$ cat config.mk
export PLATFORM = ihp-sg13g2
export DESIGN_NAME = alu_seq
export DESIGN_NICKNAME = d
export VERILOG_FILES = /design/src/rtl/alu_seq.sv
export SDC_FILE = /design/constraint.sdc
export NUM_CORES = 1
export LEC_CHECK = 0
export BUFFER_PORTS_ARGS = -buffer_cell sg13g2_buf_1
export CORE_ASPECT_RATIO = 0.8
export CORE_UTILIZATION = 55
export DETAILED_ROUTE_END_ITERATION = 10
export PLACE_DENSITY = 0.7
export SLEW_MARGIN = 40
export SYNTH_ARGS = -nofsm -noshare
export SYNTH_HDL_FRONTEND = slang
export SYNTH_SLANG_ARGS = --single-unit
$ cat constraint.sdc
create_clock -name clk -period 2.1 [get_ports clk]
set_input_delay 0.21 -clock clk [delete_from_list [all_inputs] [get_ports clk]]
set_output_delay 0.21 -clock clk [all_outputs]
set_load 0.02 [all_outputs]
$ cat src/rtl/alu_seq.sv
// Clocked ALU: single-cycle logic/arithmetic ops plus iterative shifts and a
// shift-add multiply, all sharing one result/flag register.
module alu_seq #(
    parameter int W = 8
) (
    input  logic         clk,
    input  logic         rst,
    input  logic         start,
    input  logic         m,
    input  logic [3:0]   s,
    input  logic [W-1:0] a,
    input  logic [W-1:0] b,
    output logic [W-1:0] t,
    output logic         cf,
    output logic         zf,
    output logic         busy,
    output logic         done,
    output logic [1:0]   state_o
);
    localparam int CW   = $clog2(W);
    localparam int CNTW = CW + 1;

    typedef enum logic [1:0] {IDLE, SHL, SHR, MUL} state_t;
    typedef enum logic [1:0] {K_SINGLE, K_SHL, K_SHR, K_MUL} kind_t;

    // Handshake: start is taken on an edge where busy=0 (edge E0); a, b, m, s are
    // captured there. done pulses for one cycle when t/cf/zf have just been written.
    state_t           state_q;
    logic [W-1:0]     t_q;
    logic             cf_q;
    logic             zf_q;
    logic             busy_q;
    logic             done_q;
    logic [W-1:0]     work_q;
    logic [CNTW-1:0]  cnt_q;
    logic [2*W-1:0]   acc_q;
    logic [2*W-1:0]   mcand_q;
    logic [W-1:0]     mplier_q;

    kind_t            op_kind;
    logic [W-1:0]     op_res;
    logic             op_cf;
    logic             op_upd;
    logic [W:0]       sum;
    logic [CW-1:0]    shamt;
    logic [W-1:0]     shift_nxt;
    logic             shift_out;
    logic [2*W-1:0]   acc_nxt;

    assign shamt = b[CW-1:0];

    always_comb begin
        op_kind = K_SINGLE;
        op_res  = '0;
        op_cf   = cf_q;
        op_upd  = 1'b0;
        sum     = '0;
        case ({m, s})
            5'b0_1100: op_res = a;
            5'b1_1010,
            5'b1_0100: op_res = b;
            5'b1_0101: op_res = ~b;
            5'b1_1011: op_res = a & b;
            5'b1_1001: begin
                sum    = {1'b0, a} + {1'b0, b};
                op_res = sum[W-1:0];
                op_cf  = sum[W];
                op_upd = 1'b1;
            end
            5'b1_0110: begin
                sum    = {1'b0, b} - {1'b0, a};
                op_res = sum[W-1:0];
                op_cf  = sum[W];
                op_upd = 1'b1;
            end
            5'b1_0111: begin
                sum    = {1'b0, a} + {1'b0, b} + {{W{1'b0}}, cf_q};
                op_res = sum[W-1:0];
                op_cf  = sum[W];
                op_upd = 1'b1;
            end
            5'b1_1000: begin
                sum    = {1'b0, b} - {1'b0, a} - {{W{1'b0}}, cf_q};
                op_res = sum[W-1:0];
                op_cf  = sum[W];
                op_upd = 1'b1;
            end
            5'b0_0001,
            5'b0_0010: begin
                // A zero count finishes immediately with the operand unchanged.
                if (shamt == '0) begin
                    op_res = a;
                    op_cf  = 1'b0;
                    op_upd = 1'b1;
                end else begin
                    op_kind = s[0] ? K_SHL : K_SHR;
                end
            end
            5'b0_0011: op_kind = K_MUL;
            default:   op_res = '0;
        endcase
    end

    always_comb begin
        shift_nxt = '0;
        shift_out = 1'b0;
        if (state_q == SHL) begin
            shift_nxt = {work_q[W-2:0], 1'b0};
            shift_out = work_q[W-1];
        end else begin
            shift_nxt = {1'b0, work_q[W-1:1]};
            shift_out = work_q[0];
        end
        acc_nxt = mplier_q[0] ? (acc_q + mcand_q) : acc_q;
    end

    always_ff @(posedge clk or posedge rst) begin
        if (rst) begin
            state_q  <= IDLE;
            t_q      <= '0;
            cf_q     <= 1'b0;
            zf_q     <= 1'b0;
            busy_q   <= 1'b0;
            done_q   <= 1'b0;
            work_q   <= '0;
            cnt_q    <= '0;
            acc_q    <= '0;
            mcand_q  <= '0;
            mplier_q <= '0;
        end else begin
            done_q <= 1'b0;
            case (state_q)
                IDLE: begin
                    if (start) begin
                        case (op_kind)
                            K_SINGLE: begin
                                t_q    <= op_res;
                                done_q <= 1'b1;
                                if (op_upd) begin
                                    cf_q <= op_cf;
                                    zf_q <= (op_res == '0);
                                end
                            end
                            K_SHL, K_SHR: begin
                                work_q  <= a;
                                cnt_q   <= {1'b0, shamt};
                                busy_q  <= 1'b1;
                                state_q <= (op_kind == K_SHL) ? SHL : SHR;
                            end
                            default: begin
                                acc_q    <= '0;
                                mcand_q  <= {{W{1'b0}}, a};
                                mplier_q <= b;
                                cnt_q    <= CNTW'(W);
                                busy_q   <= 1'b1;
                                state_q  <= MUL;
                            end
                        endcase
                    end
                end
                SHL, SHR: begin
                    work_q <= shift_nxt;
                    cnt_q  <= cnt_q - 1'b1;
                    if (cnt_q == CNTW'(1)) begin
                        t_q     <= shift_nxt;
                        cf_q    <= shift_out;
                        zf_q    <= (shift_nxt == '0);
                        done_q  <= 1'b1;
                        busy_q  <= 1'b0;
                        state_q <= IDLE;
                    end
                end
                MUL: begin
                    acc_q    <= acc_nxt;
                    mcand_q  <= {mcand_q[2*W-2:0], 1'b0};
                    mplier_q <= {1'b0, mplier_q[W-1:1]};
                    cnt_q    <= cnt_q - 1'b1;
                    if (cnt_q == CNTW'(1)) begin
                        t_q     <= acc_nxt[W-1:0];
                        cf_q    <= |acc_nxt[2*W-1:W];
                        zf_q    <= (acc_nxt[W-1:0] == '0);
                        done_q  <= 1'b1;
                        busy_q  <= 1'b0;
                        state_q <= IDLE;
                    end
                end
                default: state_q <= IDLE;
            endcase
        end
    end

    assign t       = t_q;
    assign cf      = cf_q;
    assign zf      = zf_q;
    assign busy    = busy_q;
    assign done    = done_q;
    assign state_o = state_q;
endmodule

$ cat ihp-sg13g2_excerpts/config.mk
# From ihp-sg13g2/config.mk (excerpt)
# The design's config.mk overrides what is set with ?=.
export DONT_USE_CELLS += \
sg13g2_lgcp_1 \
sg13g2_sighold \
sg13g2_slgcp_1 \
sg13g2_dfrbp_2
export IO_PLACER_V ?= Metal2
export IO_PLACER_H ?= Metal3
export CORE_MARGIN ?= 17.5
export PLACE_DENSITY ?= 0.65
export MIN_ROUTING_LAYER    ?= Metal2
export MAX_ROUTING_LAYER    ?= Metal5
$ cat ihp-sg13g2_excerpts/tech.lef
# From ihp-sg13g2/lef/sg13g2_tech.lef (excerpt)
LAYER Metal1
  TYPE ROUTING ;
  DIRECTION HORIZONTAL ;
  PITCH 0.42 ;
  WIDTH 0.16 ;
END Metal1
LAYER Metal2
  TYPE ROUTING ;
  DIRECTION VERTICAL ;
  PITCH 0.48 ;
  WIDTH 0.20 ;
END Metal2
LAYER Metal3
  TYPE ROUTING ;
  DIRECTION HORIZONTAL ;
  PITCH 0.42 ;
  WIDTH 0.20 ;
END Metal3
LAYER Metal4
  TYPE ROUTING ;
  DIRECTION VERTICAL ;
  PITCH 0.48 ;
  WIDTH 0.20 ;
END Metal4
LAYER Metal5
  TYPE ROUTING ;
  DIRECTION HORIZONTAL ;
  PITCH 0.42 ;
  WIDTH 0.20 ;
END Metal5
# From ihp-sg13g2/lef/sg13g2_stdcell.lef (excerpt)
SITE CoreSite
  CLASS CORE ;
  SIZE 0.48 BY 3.78 ;
END CoreSite
$ cat ihp-sg13g2_excerpts/setRC.tcl
# From ihp-sg13g2/setRC.tcl (excerpt)
# Resistance in kohm and capacitance in pF, per um of wire. Final timing uses extracted values instead.
set_layer_rc -layer Metal2 -resistance 2.53519E-03 -capacitance 1.69121E-04
set_layer_rc -layer Metal3 -resistance 1.54329E-03 -capacitance 1.82832E-04
set_layer_rc -layer Metal4 -resistance 6.31424E-04 -capacitance 1.66454E-04
set_layer_rc -layer Metal5 -resistance 6.84051E-04 -capacitance 8.57431E-05
set_wire_rc -signal -resistance 2.07259E-03 -capacitance 1.73072E-04
set_wire_rc -clock -resistance 2.48603E-03 -capacitance 1.44812E-04
$ cat ihp-sg13g2_excerpts/cells.lib
/* An excerpt, not the whole library; the values are those that the flow read. Cells: for some kinds
   of gate, the type with the most instances after synthesis of run 1. It also covers part of the
   worst setup path after layout of run 1. Some of that path's arcs have their delay table, in full.
   Of an arc's conditions, only those that set its delay on the path are kept. Everything else is
   left out. */
/* ihp-sg13g2/lib/sg13g2_stdcell_typ_1p20V_25C.lib */
library (sg13g2_stdcell_typ_1p20V_25C) {
  delay_model : table_lookup;
  capacitive_load_unit (1,pf);
  leakage_power_unit : "1pW";
  time_unit : "1ns";
  voltage_unit : "1V";
  nom_temperature : 25;
  nom_voltage : 1.2;
  operating_conditions (sg13g2_stdcell_typ_1p20V_25C) {
    process : 1;
    temperature : 25;
    voltage : 1.2;
  }
  lu_table_template (TIMING_DELAY_7x7ds1) {
    variable_1 : input_net_transition;
    variable_2 : total_output_net_capacitance;
  }
  cell (sg13g2_a21oi_1) {
    area : 9.072;
    cell_leakage_power : 114.477;
    pin (Y) {
      direction : "output";
      function : "!((A1*A2)+B1)";
    }
    pin (A1) {
      direction : "input";
      capacitance : 0.00301392;
      rise_capacitance : 0.00298592;
      fall_capacitance : 0.00304192;
    }
    pin (A2) {
      direction : "input";
      capacitance : 0.00304949;
      rise_capacitance : 0.00309582;
      fall_capacitance : 0.00300316;
    }
    pin (B1) {
      direction : "input";
      capacitance : 0.00287829;
      rise_capacitance : 0.0029488;
      fall_capacitance : 0.00280779;
    }
  }
  cell (sg13g2_a221oi_1) {
    area : 14.5152;
    pin (Y) {
      direction : "output";
      function : "!((A1*A2)+(B1*B2)+C1)";
      timing () {
        related_pin : "A2";
        timing_sense : negative_unate;
        timing_type : combinational;
        when : "(A1 * B1 * !B2 * !C1)";
        cell_rise (TIMING_DELAY_7x7ds1) {
          index_1 ("0.0186, 0.0966, 0.174, 0.3294, 0.6408, 1.263, 2.5074");
          index_2 ("0.001, 0.0234, 0.039, 0.0648, 0.108, 0.18, 0.3");
          values ( \
            "0.118621, 0.318279, 0.455509, 0.682144, 1.06126, 1.69295, 2.74547", \
            "0.148888, 0.349803, 0.48724, 0.714417, 1.09371, 1.72585, 2.77782", \
            "0.16945, 0.373222, 0.510878, 0.738071, 1.11769, 1.74922, 2.80309", \
            "0.200227, 0.415539, 0.554807, 0.782205, 1.16219, 1.79458, 2.84683", \
            "0.241427, 0.486626, 0.633852, 0.867223, 1.24912, 1.88153, 2.93511", \
            "0.2868, 0.592015, 0.759565, 1.01333, 1.41199, 2.05194, 3.10514", \
            "0.339234, 0.742133, 0.949066, 1.24206, 1.68704, 2.36914, 3.44898" \
          );
        }
      }
    }
    pin (A1) {
      direction : "input";
      capacitance : 0.00296655;
      rise_capacitance : 0.00294125;
      fall_capacitance : 0.00299185;
    }
    pin (A2) {
      direction : "input";
      capacitance : 0.00300247;
      rise_capacitance : 0.00305076;
      fall_capacitance : 0.00295419;
    }
    pin (B1) {
      direction : "input";
      capacitance : 0.00292453;
      rise_capacitance : 0.00291621;
      fall_capacitance : 0.00293285;
    }
    pin (B2) {
      direction : "input";
      capacitance : 0.00302059;
      rise_capacitance : 0.00308525;
      fall_capacitance : 0.00295594;
    }
    pin (C1) {
      direction : "input";
      capacitance : 0.0028559;
      rise_capacitance : 0.00293337;
      fall_capacitance : 0.00277843;
    }
  }
  cell (sg13g2_nor2_1) {
    area : 7.2576;
    cell_leakage_power : 82.9235;
    pin (Y) {
      direction : "output";
      function : "!(A+B)";
    }
    pin (A) {
      direction : "input";
      capacitance : 0.00304068;
      rise_capacitance : 0.00301218;
      fall_capacitance : 0.00306918;
    }
    pin (B) {
      direction : "input";
      capacitance : 0.00291906;
      rise_capacitance : 0.00299277;
      fall_capacitance : 0.00284534;
    }
  }
  cell (sg13g2_nor4_2) {
    area : 21.7728;
    pin (Y) {
      direction : "output";
      function : "!(A+B+C+D)";
      timing () {
        related_pin : "B";
        timing_sense : negative_unate;
        timing_type : combinational;
        cell_rise (TIMING_DELAY_7x7ds1) {
          index_1 ("0.0186, 0.0966, 0.174, 0.3294, 0.6408, 1.263, 2.5074");
          index_2 ("0.001, 0.0468, 0.078, 0.1296, 0.216, 0.36, 0.6");
          values ( \
            "0.106402, 0.381209, 0.565723, 0.870422, 1.38039, 2.23012, 3.64633", \
            "0.131772, 0.407908, 0.592791, 0.898184, 1.40872, 2.25888, 3.6756", \
            "0.148284, 0.429142, 0.614416, 0.91995, 1.43094, 2.28123, 3.69725", \
            "0.171035, 0.469407, 0.655678, 0.961455, 1.47611, 2.32276, 3.73989", \
            "0.198486, 0.541047, 0.735455, 1.04524, 1.55715, 2.40812, 3.82583", \
            "0.229612, 0.652975, 0.869757, 1.19948, 1.724, 2.5772, 3.99471", \
            "0.283305, 0.82364, 1.08197, 1.45514, 2.02385, 2.90841, 4.33699" \
          );
        }
      }
    }
    pin (A) {
      direction : "input";
      capacitance : 0.00575888;
      rise_capacitance : 0.00569235;
      fall_capacitance : 0.0058254;
    }
    pin (B) {
      direction : "input";
      capacitance : 0.00571716;
      rise_capacitance : 0.00569981;
      fall_capacitance : 0.0057345;
    }
    pin (C) {
      direction : "input";
      capacitance : 0.00567206;
      rise_capacitance : 0.00570015;
      fall_capacitance : 0.00564397;
    }
    pin (D) {
      direction : "input";
      capacitance : 0.00553397;
      rise_capacitance : 0.00571868;
      fall_capacitance : 0.00534926;
    }
  }
  cell (sg13g2_o21ai_1) {
    area : 9.072;
    cell_leakage_power : 126.64;
    pin (Y) {
      direction : "output";
      function : "!((A1+A2)*B1)";
    }
    pin (A1) {
      direction : "input";
      capacitance : 0.00337155;
      rise_capacitance : 0.00346418;
      fall_capacitance : 0.00327892;
    }
    pin (A2) {
      direction : "input";
      capacitance : 0.0033406;
      rise_capacitance : 0.00352754;
      fall_capacitance : 0.00315366;
    }
    pin (B1) {
      direction : "input";
      capacitance : 0.00320963;
      rise_capacitance : 0.00329962;
      fall_capacitance : 0.00311964;
    }
  }
}
Use of the excerpt's cells after synthesis of run 1
{"cell": "nor2_1", "n": 98, "total_area_um2": 711.2}
{"cell": "o21ai_1", "n": 82, "total_area_um2": 743.9}
{"cell": "a21oi_1", "n": 70, "total_area_um2": 635.0}
{"cell": "a221oi_1", "n": 33, "total_area_um2": 479.0}
{"cell": "nor4_2", "n": 3, "total_area_um2": 65.3}
{"cell": "types not in the excerpt (32)", "n": 621, "total_area_um2": 8829.9}
{"cell": "total", "n": 907, "total_area_um2": 11464.4}

Worst setup path after layout of run 1, arc by arc
Extracted parasitics: loads include the wires, and delays are computed at the effective capacitance, not at the whole load.
{"block": "layout_path_start", "kind": "flip-flop to flip-flop", "launch_clk_at_ns": 0.2908}
{"cell": "dfrbpq_2", "arc": "CLK to Q", "edge_in_out": "rise to rise", "input_wire_delay_ns": 0.0000, "input_slew_ns": 0.0268, "fanout": 5, "load_cap_pF": 0.0199, "cell_delay_ns": 0.2009, "out_arrival_ns": 0.4917}
{"cell": "a22oi_1", "arc": "A1 to Y", "edge_in_out": "rise to fall", "input_wire_delay_ns": 0.0003, "input_slew_ns": 0.0526, "fanout": 1, "load_cap_pF": 0.0048, "cell_delay_ns": 0.0753, "out_arrival_ns": 0.5673}
{"cell": "a221oi_1", "arc": "B1 to Y", "edge_in_out": "fall to rise", "input_wire_delay_ns": 0.0001, "input_slew_ns": 0.0583, "fanout": 1, "load_cap_pF": 0.0047, "cell_delay_ns": 0.1426, "out_arrival_ns": 0.7100}
{"cell": "buf_2", "arc": "A to X", "edge_in_out": "rise to rise", "input_wire_delay_ns": 0.0000, "input_slew_ns": 0.1269, "fanout": 2, "load_cap_pF": 0.0147, "cell_delay_ns": 0.1244, "out_arrival_ns": 0.8344}
{"cell": "o21ai_1", "arc": "A1 to Y", "edge_in_out": "rise to fall", "input_wire_delay_ns": 0.0004, "input_slew_ns": 0.0440, "fanout": 3, "load_cap_pF": 0.0151, "cell_delay_ns": 0.1166, "out_arrival_ns": 0.9513}
{"cell": "nand4_1", "arc": "A to Y", "edge_in_out": "fall to rise", "input_wire_delay_ns": 0.0002, "input_slew_ns": 0.1047, "fanout": 1, "load_cap_pF": 0.0075, "cell_delay_ns": 0.0780, "out_arrival_ns": 1.0295}
{"cell": "buf_4", "arc": "A to X", "edge_in_out": "rise to rise", "input_wire_delay_ns": 0.0001, "input_slew_ns": 0.0645, "fanout": 6, "load_cap_pF": 0.0290, "cell_delay_ns": 0.1182, "out_arrival_ns": 1.1478}
{"cell": "nand4_1", "arc": "B to Y", "edge_in_out": "rise to fall", "input_wire_delay_ns": 0.0008, "input_slew_ns": 0.0456, "fanout": 2, "load_cap_pF": 0.0087, "cell_delay_ns": 0.1423, "out_arrival_ns": 1.2908}
{"cell": "and4_2", "arc": "B to X", "edge_in_out": "fall to fall", "input_wire_delay_ns": 0.0001, "input_slew_ns": 0.1412, "fanout": 2, "load_cap_pF": 0.0090, "cell_delay_ns": 0.1503, "out_arrival_ns": 1.4412}
{"cell": "a221oi_1", "arc": "A2 to Y", "edge_in_out": "fall to rise", "input_wire_delay_ns": 0.0001, "input_slew_ns": 0.0334, "fanout": 1, "load_cap_pF": 0.0061, "cell_delay_ns": 0.1698, "out_arrival_ns": 1.6112}
{"cell": "nand4_1", "arc": "B to Y", "edge_in_out": "rise to fall", "input_wire_delay_ns": 0.0001, "input_slew_ns": 0.1426, "fanout": 1, "load_cap_pF": 0.0107, "cell_delay_ns": 0.1907, "out_arrival_ns": 1.8019}
{"cell": "mux2_1", "arc": "S to X", "edge_in_out": "fall to fall", "input_wire_delay_ns": 0.0002, "input_slew_ns": 0.1566, "fanout": 2, "load_cap_pF": 0.0123, "cell_delay_ns": 0.1896, "out_arrival_ns": 1.9917}
{"cell": "nor4_2", "arc": "B to Y", "edge_in_out": "fall to rise", "input_wire_delay_ns": 0.0001, "input_slew_ns": 0.0610, "fanout": 1, "load_cap_pF": 0.0037, "cell_delay_ns": 0.1362, "out_arrival_ns": 2.1280}
{"cell": "a21oi_1", "arc": "A2 to Y", "edge_in_out": "rise to fall", "input_wire_delay_ns": 0.0000, "input_slew_ns": 0.1055, "fanout": 1, "load_cap_pF": 0.0030, "cell_delay_ns": 0.0840, "out_arrival_ns": 2.2120}
{"block": "layout_capture", "arrival_ns": 2.2120, "required_ns": 2.2711, "slack_ns": 0.0590}

==> metrics.txt, run 1 <==
distinct cell type count after synthesis 37; initial antenna violation count 0; Area Overhead vs Synth 10.9%; Critical Path Stages 13; Die H 164 um; Top Usage Layer GRT Metal2; routed via count 6956; DR pass1 iterations 5; syn nets 931; DRT antenna net count 0; routability cong. 0.494; Reg2Reg Launch Point acc_q[2]; H-tree Lvls 4; unrepaired setup endpoints after global routing yes; Simple-Gate Fraction of Synth Area 30.9%; startpoint types flip-flop; Hold Path End mplier_q[7]; worst hold path depth 3; critical path buffer and inverter count 2; Synth top area share 28.2%; Metal2 Use GR 25.7%; fin crit share 97.2%; Starting Density 57.2%; Max Fclk 0.490 GHz; Yosys Warn Count 1; worst setup path category flip-flop to flip-flop; Final Hold Fails 0; Longest Clk Path Bufs 2; Vias/cell 6.83; Worst setup EP type flip-flop; clock root buffer buf_8; internal power 5.16 mW; power per cell area 644 mW/mm2; first-pass GRT wire length 42700 um; R2R Path End cf; I/O pin cnt 38; pre-CTS setup slack -0.0676 ns; post-synthesis compound-gate area fraction 22.1%; Comb pwr share 44.9%; CTS clk-pin slew, worst paths 0.03 ns; PortBufs 37; fillcell total 1069; syn_area_per_cell 12.6 um2; FF-to-FF path depth 13; post-synthesis xor/xnor area fraction 5.19%; # setup viols final 0; R2R Setup Slk 0.06 ns; largest net degree at the start of global routing 17; area leader, netlist dfrbpq_1; max-fanout violation count 1; sequential share of power 35.0%; placed insts 980; Area contributors post-synth dfrbpq_1 28%, o21ai_1 6.5%, nor2_1 6.2%, a21oi_1 5.5%, nand2_1 4.4%; most used cell, CP nand4_1; core area 0.0201 mm2; Max-Cap Viols 0; Synth Register Bits 66; Mapped Area 0.0115 mm2; critical path arrival 2.21 ns; leakage power 531 nW; combinational family with the most area after synthesis simple AND/OR/NAND/NOR gates; Worst path max stage delay 0.20 ns; Hold-fix buffers, CTS 0; Well Taps 0; Final Non-Filler Cells 1019; outcome finished with violations; Detail Placement HPWL 21000 um; Seq/Total Area, Yosys 28.2%; Post-synth top flop dfrbpq_1; Die W 196 um; Pins Over Slew Limit 0; Top delay family on crit path simple AND/OR/NAND/NOR gates; Worst Hold Launch b[7]; layout cell share with drive strength beyond 1 4.22%; Rows 33; Hold WC Path Type primary input to flip-flop; total global routing overflow 0; Setup Skew 0.00792 ns; Peak VDD IR 17.1 mV; clk sinks 66; Sw Pwr 3.03 mW; Critical Path RT 2.27 ns; Rel. slew slack 85.3%; Worst Slack Setup Final 0.0590 ns; DR iter-0 viols 442; Metal3 usage 19.8%; DRC 0; vias in the first global route 6793; final core occ 63.4%; Slew @ Worst Pin 0.368 ns; Multi-input gate area 0.00711 mm2; slowest CP cell dfrbpq_2; routed wire length 26600 um; failing checks max-fanout violations; FF/Latch Area 0.00324 mm2; post-DR wirelength/cell 26.1 um; crit path max fanout 6; switching fraction of total power 37.0%; top post-synthesis cells by count 98 x nor2_1, 82 x o21ai_1, 70 x a21oi_1; mux share of post-synthesis cell area 3.69%; CTS tree built; Final nets 1031; Antenna Cells 0; TritonCTS buffer count 17; Clock Power Share 20.1%; final critical-path required period 2.04 ns; cell with the most instances after synthesis nor2_1; overall global routing resource usage 11.2%; worst path cell trace a22oi_1 > a221oi_1 > buf_2 > o21ai_1 > nand4_1 > buf_4 > nand4_1 > and4_2 > a221oi_1 > nand4_1 > mux2_1 > nor4_2 > a21oi_1; die area 0.0322 mm2; Syn Inst Count 907; Metal4 usage 0.0425%; worst skew pair latency 0.29 ns
layer usage:
| metal | up-vias | wire length [um] |
|---|---|---|
| Metal3 | 284 | 13400 |
| Metal4 | 7 | 1310 |
| Metal1 | 3434 | - |
| Metal5 | - | 46 |
| Metal2 | 3231 | 11900 |
worst reg2reg max path, stage by stage (launching register included):
cell	delay, ns
dfrbpq_2	0.20
a22oi_1	0.08
a221oi_1	0.14
buf_2	0.12
o21ai_1	0.12
nand4_1	0.08
buf_4	0.12
nand4_1	0.14
and4_2	0.15
a221oi_1	0.17
nand4_1	0.19
mux2_1	0.19
nor4_2	0.14
a21oi_1	0.08
sequential cells by signal, indices dropped and copies added (netlist names):
register,count
zf,1
work_q,8
state_o,2
busy,1
t,8
cnt_q,4
mplier_q,8
mcand_q,16
acc_q,16
cf,1
done,1
worst max path at each step:
| stage | startpoint | to |
|---|---|---|
| finish | acc_q[2] | cf |
| global route | acc_q[2] | cf |
| CTS | mcand_q[5] | cf |
| detailed placement | b[0] | zf |
| global placement | b[0] | t[4] |
| floorplan | mcand_q[1] | cf |
layout by cell type (no fill, tap or decap), types with 33 or more instances in the layout:
| cell | Yosys | routed |
|---|---|---|
| a21o_1 | 35 | 35 |
| a21oi_1 | 70 | 69 |
| a221oi_1 | 33 | 33 |
| buf_1 | 61 | 164 |
| dfrbpq_1 | 66 | 60 |
| inv_1 | 51 | 65 |
| nand2_1 | 69 | 69 |
| nand3_1 | 52 | 52 |
| nor2_1 | 98 | 98 |
| o21ai_1 | 82 | 82 |
metrics by stage:
stage	area [um2]	setup TNS, ns	total power, mW	hold WS, ns
final	12700	0	8.18	0.140
after global routing	12700	-0.252	8.67	0.138
after CTS	12600	0	8.02	0.124
after detailed placement	11800	-0.108	6.31	0.294
after global placement	11800	0	6.19	0.276
after floorplan	11500	0	5.54	0.268
cells by family (layout without fill, tap and decap cells):
kind of cell | after synthesis | after routing
AOI/OAI and AO/OA | 241 | 241
buffers and inverters | 141 | 253
muxes | 20 | 20
DFF | 66 | 66
and+or+nand+nor | 398 | 398
xor gates and xnor gates | 41 | 41
repair_timing:
item,CTS,global route
resized for setup,1,8
pin swaps,3,14
setup buffers,0,8
endpoints found under the setup margin,1,8
power by group through the flow:
| stage | registers (mW) | logic (mW) | clock network [mW] |
|---|---|---|---|
| floorplan | 2.73 | 2.80 | 0 |
| global placement | 2.84 | 3.35 | 0 |
| detailed placement | 2.86 | 3.45 | 0 |
| CTS | 2.85 | 3.51 | 1.67 |
| global route | 2.92 | 4.02 | 1.73 |
| finish | 2.87 | 3.67 | 1.65 |
area by class of cell:
type,instances,share of cell area (%)
multi-input combinational,700,55.9
clock buffer,17,5.89
sequential,66,25.5
inverter,51,2.18
timing repair buffer,171,9.90
clock inverter,14,0.599
Power figures use the tool's default switching activity.
==> run 2: changes to the inputs <==
Settings changed: PLACE_DENSITY 0.7 to not set, PLACE_DENSITY_LB_ADDON set to 0.25.
==> run 2 against run 1 <==
The flow still finishes with violations (max-fanout violations). Fmax rose by 0.42%. Sequential power barely moved. Setup slack improved by 0.0086 ns. Utilization shrank 0.22 points. Design area down 0.34%. Clock skew down 0.0040 ns. Clock power about the same. Global-route usage grew 0.11 points. Largest cell class unchanged. Largest power group unchanged.
==> metrics.txt, run 2 (synthesis gave the netlist of run 1 again) <==
Hold-fix buffers, CTS 0; unrepaired setup endpoints after global routing yes; total global routing overflow 0; R2R Path End t[6]; R2R Setup Slk 0.07 ns; vias in the first global route 6761; final core occ 63.2%; first-pass GRT wire length 43100 um; Peak VDD IR 40.1 mV; clock root buffer buf_8; Top Registers acc_q (16), mcand_q (16); DR pass1 iterations 4; post-DR wirelength/cell 26.5 um; fillcell total 1063; FF/Latch Area 0.00324 mm2; Max-Cap Viols 0; I/O pin cnt 38; Longest Clk Path Bufs 2; final critical-path required period 2.03 ns; Hold WC Path Type primary input to flip-flop; Die H 164 um; CTS clk-pin slew, worst paths 0.03 ns; Reg2Reg Launch Point mcand_q[1]; failing checks max-fanout violations; Slew @ Worst Pin 0.385 ns; Rel. slew slack 84.7%; Multi-input gate area 0.00713 mm2; commonest non-fill, non-tap cell in the layout buf_1; DRT antenna net count 0; Max Fclk 0.492 GHz; worst skew pair latency 0.30 ns; Worst Hold Launch b[7]; Detail Placement HPWL 21000 um; routability cong. 0.496; die area 0.0322 mm2; Final Hold Fails 0; most frequent cells in the layout 155 x buf_1, 95 x nor2_1, 82 x o21ai_1; Rows 33; Vias/cell 6.85; Setup Skew 0.00391 ns; Well Taps 0; critical path arrival 2.20 ns; max-fanout violation count 1; Hold Path End mplier_q[7]; largest net degree at the start of global routing 17; PortBufs 37; FF-to-FF path depth 12; Final nets 1024; fin crit share 96.8%; routed via count 6934; core area 0.0201 mm2; leakage power 534 nW; # setup viols final 0; Area Overhead vs Synth 10.5%; DRC 0; Starting Density 57.2%; Antenna Cells 0; Critical Path RT 2.26 ns; worst hold path depth 3; outcome finished with violations; worst setup path category flip-flop to flip-flop; Die W 196 um; Pins Over Slew Limit 0; H-tree Lvls 4; clk sinks 66; minimum hold slack 0.135 ns; overall global routing resource usage 11.3%; power per cell area 646 mW/mm2; TritonCTS buffer count 17; CTS tree built; layout cell share with drive strength beyond 1 4.35%; startpoint types flip-flop; routed wire length 26800 um; initial antenna violation count 0; DR iter-0 viols 621; Worst setup EP type flip-flop; crit path max fanout 4
-- run 2: changes by cell type in the layout (fill, tap and decap cells not counted), moves of 3 or more --
cell / change
nor2_1: -3
nor2_2: +3
dfrbpq_2: -4
dfrbpq_1: +4
buf_1: -9
buf_2: +3
-- run 2: timing repair --
item | in CTS | in global routing
setup buffers | 0 | 6
gates resized for setup | 0 | 9
endpoints found under the setup margin | 0 | 7
-- run 2: per-layer routing --
layer	wire length [um]	track usage, %	vias up	share of wire (%)
Metal1	-	-	3420	-
Metal2	12500	26.6	3216	47
Metal3	13100	19.6	298	49
Metal4	1170	0	0	4.4
Metal5	0	0	-	0
-- run 2: area by class of cell --
| type | count | share of cell area, % |
|---|---|---|
| clock buffers | 17 | 5.91 |
| clock inverters | 14 | 0.601 |
| inverters | 51 | 2.19 |
| multi-input cells | 700 | 56.2 |
| flip-flops and latches | 66 | 25.5 |
| repair buffers | 164 | 9.52 |
-- run 2: stage by stage --
step | instance area (um2) | worst slack, ns | setup TNS [ns] | total power, mW | cells
after floorplan | 11500 | 0.210 | 0 | 5.54 | 907
after global placement | 11800 | 0.0229 | 0 | 6.16 | 975
after detailed placement | 11800 | -0.0245 | -0.0468 | 6.32 | 975
after CTS | 12600 | 0.0354 | 0 | 8.01 | 1006
after global routing | 12700 | -0.0323 | -0.0335 | 8.69 | 1012
final | 12700 | 0.0677 | 0 | 8.19 | 1012
-- run 2: report_power, final --
part / switching, mW / total, mW / internal, mW
Clock: 0.482 / 1.64 / 1.16
Sequential: 0.370 / 2.87 / 2.50
Combinational: 2.18 / 3.68 / 1.50
Total: 3.04 / 8.19 / 5.15
-- run 2: worst max path at each step --
stage / startpoint / cells after the start / endpoint
finish: mcand_q[1] / 12 / t[6]
global route: mcand_q[1] / 12 / t[6]
CTS: acc_q[5] / 12 / cf
detailed placement: b[1] / 13 / cf
global placement: a[2] / 11 / t[6]
floorplan: mcand_q[1] / 14 / cf
-- run 2: critical path, stage by stage, from the launching register on --
cell	delay, ns
dfrbpq_1	0.22
nand2_2	0.07
a221oi_1	0.21
o21ai_1	0.15
buf_1	0.13
a21oi_1	0.16
o21ai_1	0.10
and3_1	0.11
nor3_1	0.14
xnor2_1	0.23
a21oi_1	0.17
a21oi_1	0.13
o21ai_1	0.08
==> run 3: changes to the inputs <==
==> constraint.sdc (replaced) <==
create_clock -name clk -period 2.1 [get_ports clk]
set_input_delay 0.105 -clock clk [delete_from_list [all_inputs] [get_ports clk]]
set_output_delay 0.105 -clock clk [all_outputs]
set_load 0.02 [all_outputs]
==> run 3 against run 2 <==
The flow still finishes with violations (max-fanout violations). Die area unchanged. Count of clock-buffer cells in the layout stayed put. Global-route usage fell by 0.14 points. Fmax is 1.2% lower. Critical path depth is 1 higher. First-iteration DRC count fell by 11%.
==> metrics.txt, run 3 (synthesis gave the netlist of run 1 again) <==
outcome finished with violations; failing checks max-fanout violations; Power Total 8.16 mW; clock root buffer buf_8; total global routing overflow 0; DRC 0; routed wire length 26300 um; vias in the first global route 6749; Slew @ Worst Pin 0.385 ns; startpoint types flip-flop; fin crit share 97.9%; routed via count 6840; clk sinks 66; Top Registers acc_q (16), mcand_q (16); top sig layer Metal5; routability cong. 0.513; Longest Clk Path Bufs 2; Max-Cap Viols 0; TritonCTS buffer count 17; DR iter-0 viols 554; leakage power 530 nW; placed insts 956; Well Taps 0; overall global routing resource usage 11.2%; Hold WC Path Type primary input to flip-flop; wl on Metal2 12100 um; Final Non-Filler Cells 1004; crit path max fanout 7; Max Fclk 0.486 GHz; H-tree Lvls 4; critical path arrival 2.23 ns; Die W 196 um; Peak VDD IR 15.0 mV; Setup Skew 0.0142 ns; PortBufs 37; post-DR wirelength/cell 26.2 um; design area 0.0126 mm2; core area 0.0201 mm2; Area Overhead vs Synth 10.2%; largest net degree at the start of global routing 17; DRT antenna net count 0; Starting Density 57.2%; CTS tree built; Final nets 1016; Worst setup EP type flip-flop; final critical-path required period 2.06 ns; power per cell area 646 mW/mm2; Rel. slew slack 84.7%; minimum hold slack 0.0347 ns; first-pass GRT wire length 42600 um; die area 0.0322 mm2; commonest non-fill, non-tap cell in the layout buf_1; Detail Placement HPWL 20700 um; Metal3 WL 12900 um; Antenna Cells 0; Critical Path RT 2.27 ns; worst skew pair latency 0.30 ns; Vias/cell 6.81; Die H 164 um; CTS clk-pin slew, worst paths 0.03 ns; unrepaired setup endpoints after global routing yes; most frequent cells in the layout 144 x buf_1, 97 x nor2_1, 82 x o21ai_1; DR pass1 iterations 5; Pins Over Slew Limit 0; max-fanout violation count 1; Final Hold Fails 0; I/O pin cnt 38; Rows 33; worst setup path category flip-flop to flip-flop; Post-Place Cell Area 0.0116 mm2; DR WL Metal4 1350 um; # setup viols final 0; initial antenna violation count 0; layout cell share with drive strength beyond 1 4.98%
-- run 3: cell types whose count changed in the layout (fill, tap and decap cells not counted), sizes merged --
cell	before	now
buf	181	173
-- run 3: final cells by class --
type	count	area, um2
Clock buffer	17	749
Sequential cell	66	3240
Multi-Input combinational cell	700	7120
Timing Repair Buffer	156	1160
Clock inverter	14	76.2
Fill cell	1096	7430
Inverter	51	278
-- run 3: critical path: stages (launching register included) --
cell and delay [ns]:
dfrbpq_2 0.22, xnor2_1 0.14, nor4_2 0.24, nor3_2 0.09
a21oi_2 0.14, buf_1 0.11, a22oi_1 0.06, nand3b_1 0.17
buf_1 0.12, mux2_1 0.16, xnor2_1 0.11, a21oi_2 0.10
nor4_2 0.18, a21oi_1 0.10
-- run 3: per-stage QoR --
stage | worst slack (ns) | setup TNS [ns] | util, %
4_1_cts | 0.00653 | 0 | 62.2
3_5_place_dp | -0.108 | -0.108 | 58.0
6_report | 0.0437 | 0 | 63.0
5_1_grt | -0.124 | -0.137 | 63.0
3_3_place_gp | 0.0765 | 0 | 58.0
2_1_floorplan | 0.210 | 0 | -
-- run 3: repair_timing --
action | 4_1_cts | 5_1_grt
pin swaps | 1 | 22
resized for setup | 2 | 10
hold endpoints to repair | 0 | 0
setup endpoints to repair | 1 | 7
setup buffers | 3 | 14
hold buffers | 0 | 0
-- run 3: path summary, 6_finish.rpt --
kind,from,endpoint,slack [ns],cells past startpoint
hold / removal,b[7],mplier_q[7],0.03,3
min in group asynchronous,rst,acc_q[2],0.14,2
setup reg to reg,mcand_q[5],cf,0.04,13
hold reg to reg,busy,busy,0.29,2
max in group asynchronous,rst,cnt_q[2],1.38,4
setup / recovery,mcand_q[5],cf,0.04,13
-- run 3: layer usage --
| layer | up-vias | track usage [%] |
|---|---|---|
| Metal2 | 3181 | 26.0 |
| Metal1 | 3402 | - |
| Metal5 | - | 0 |
| Metal4 | 2 | 0.284 |
| Metal3 | 255 | 19.3 |
-- run 3: where the power goes --
group	switching [mW]	internal, mW
Sequential	0.400	2.50
Combinational	2.12	1.50
Clock	0.480	1.16
Total	3.00	5.16
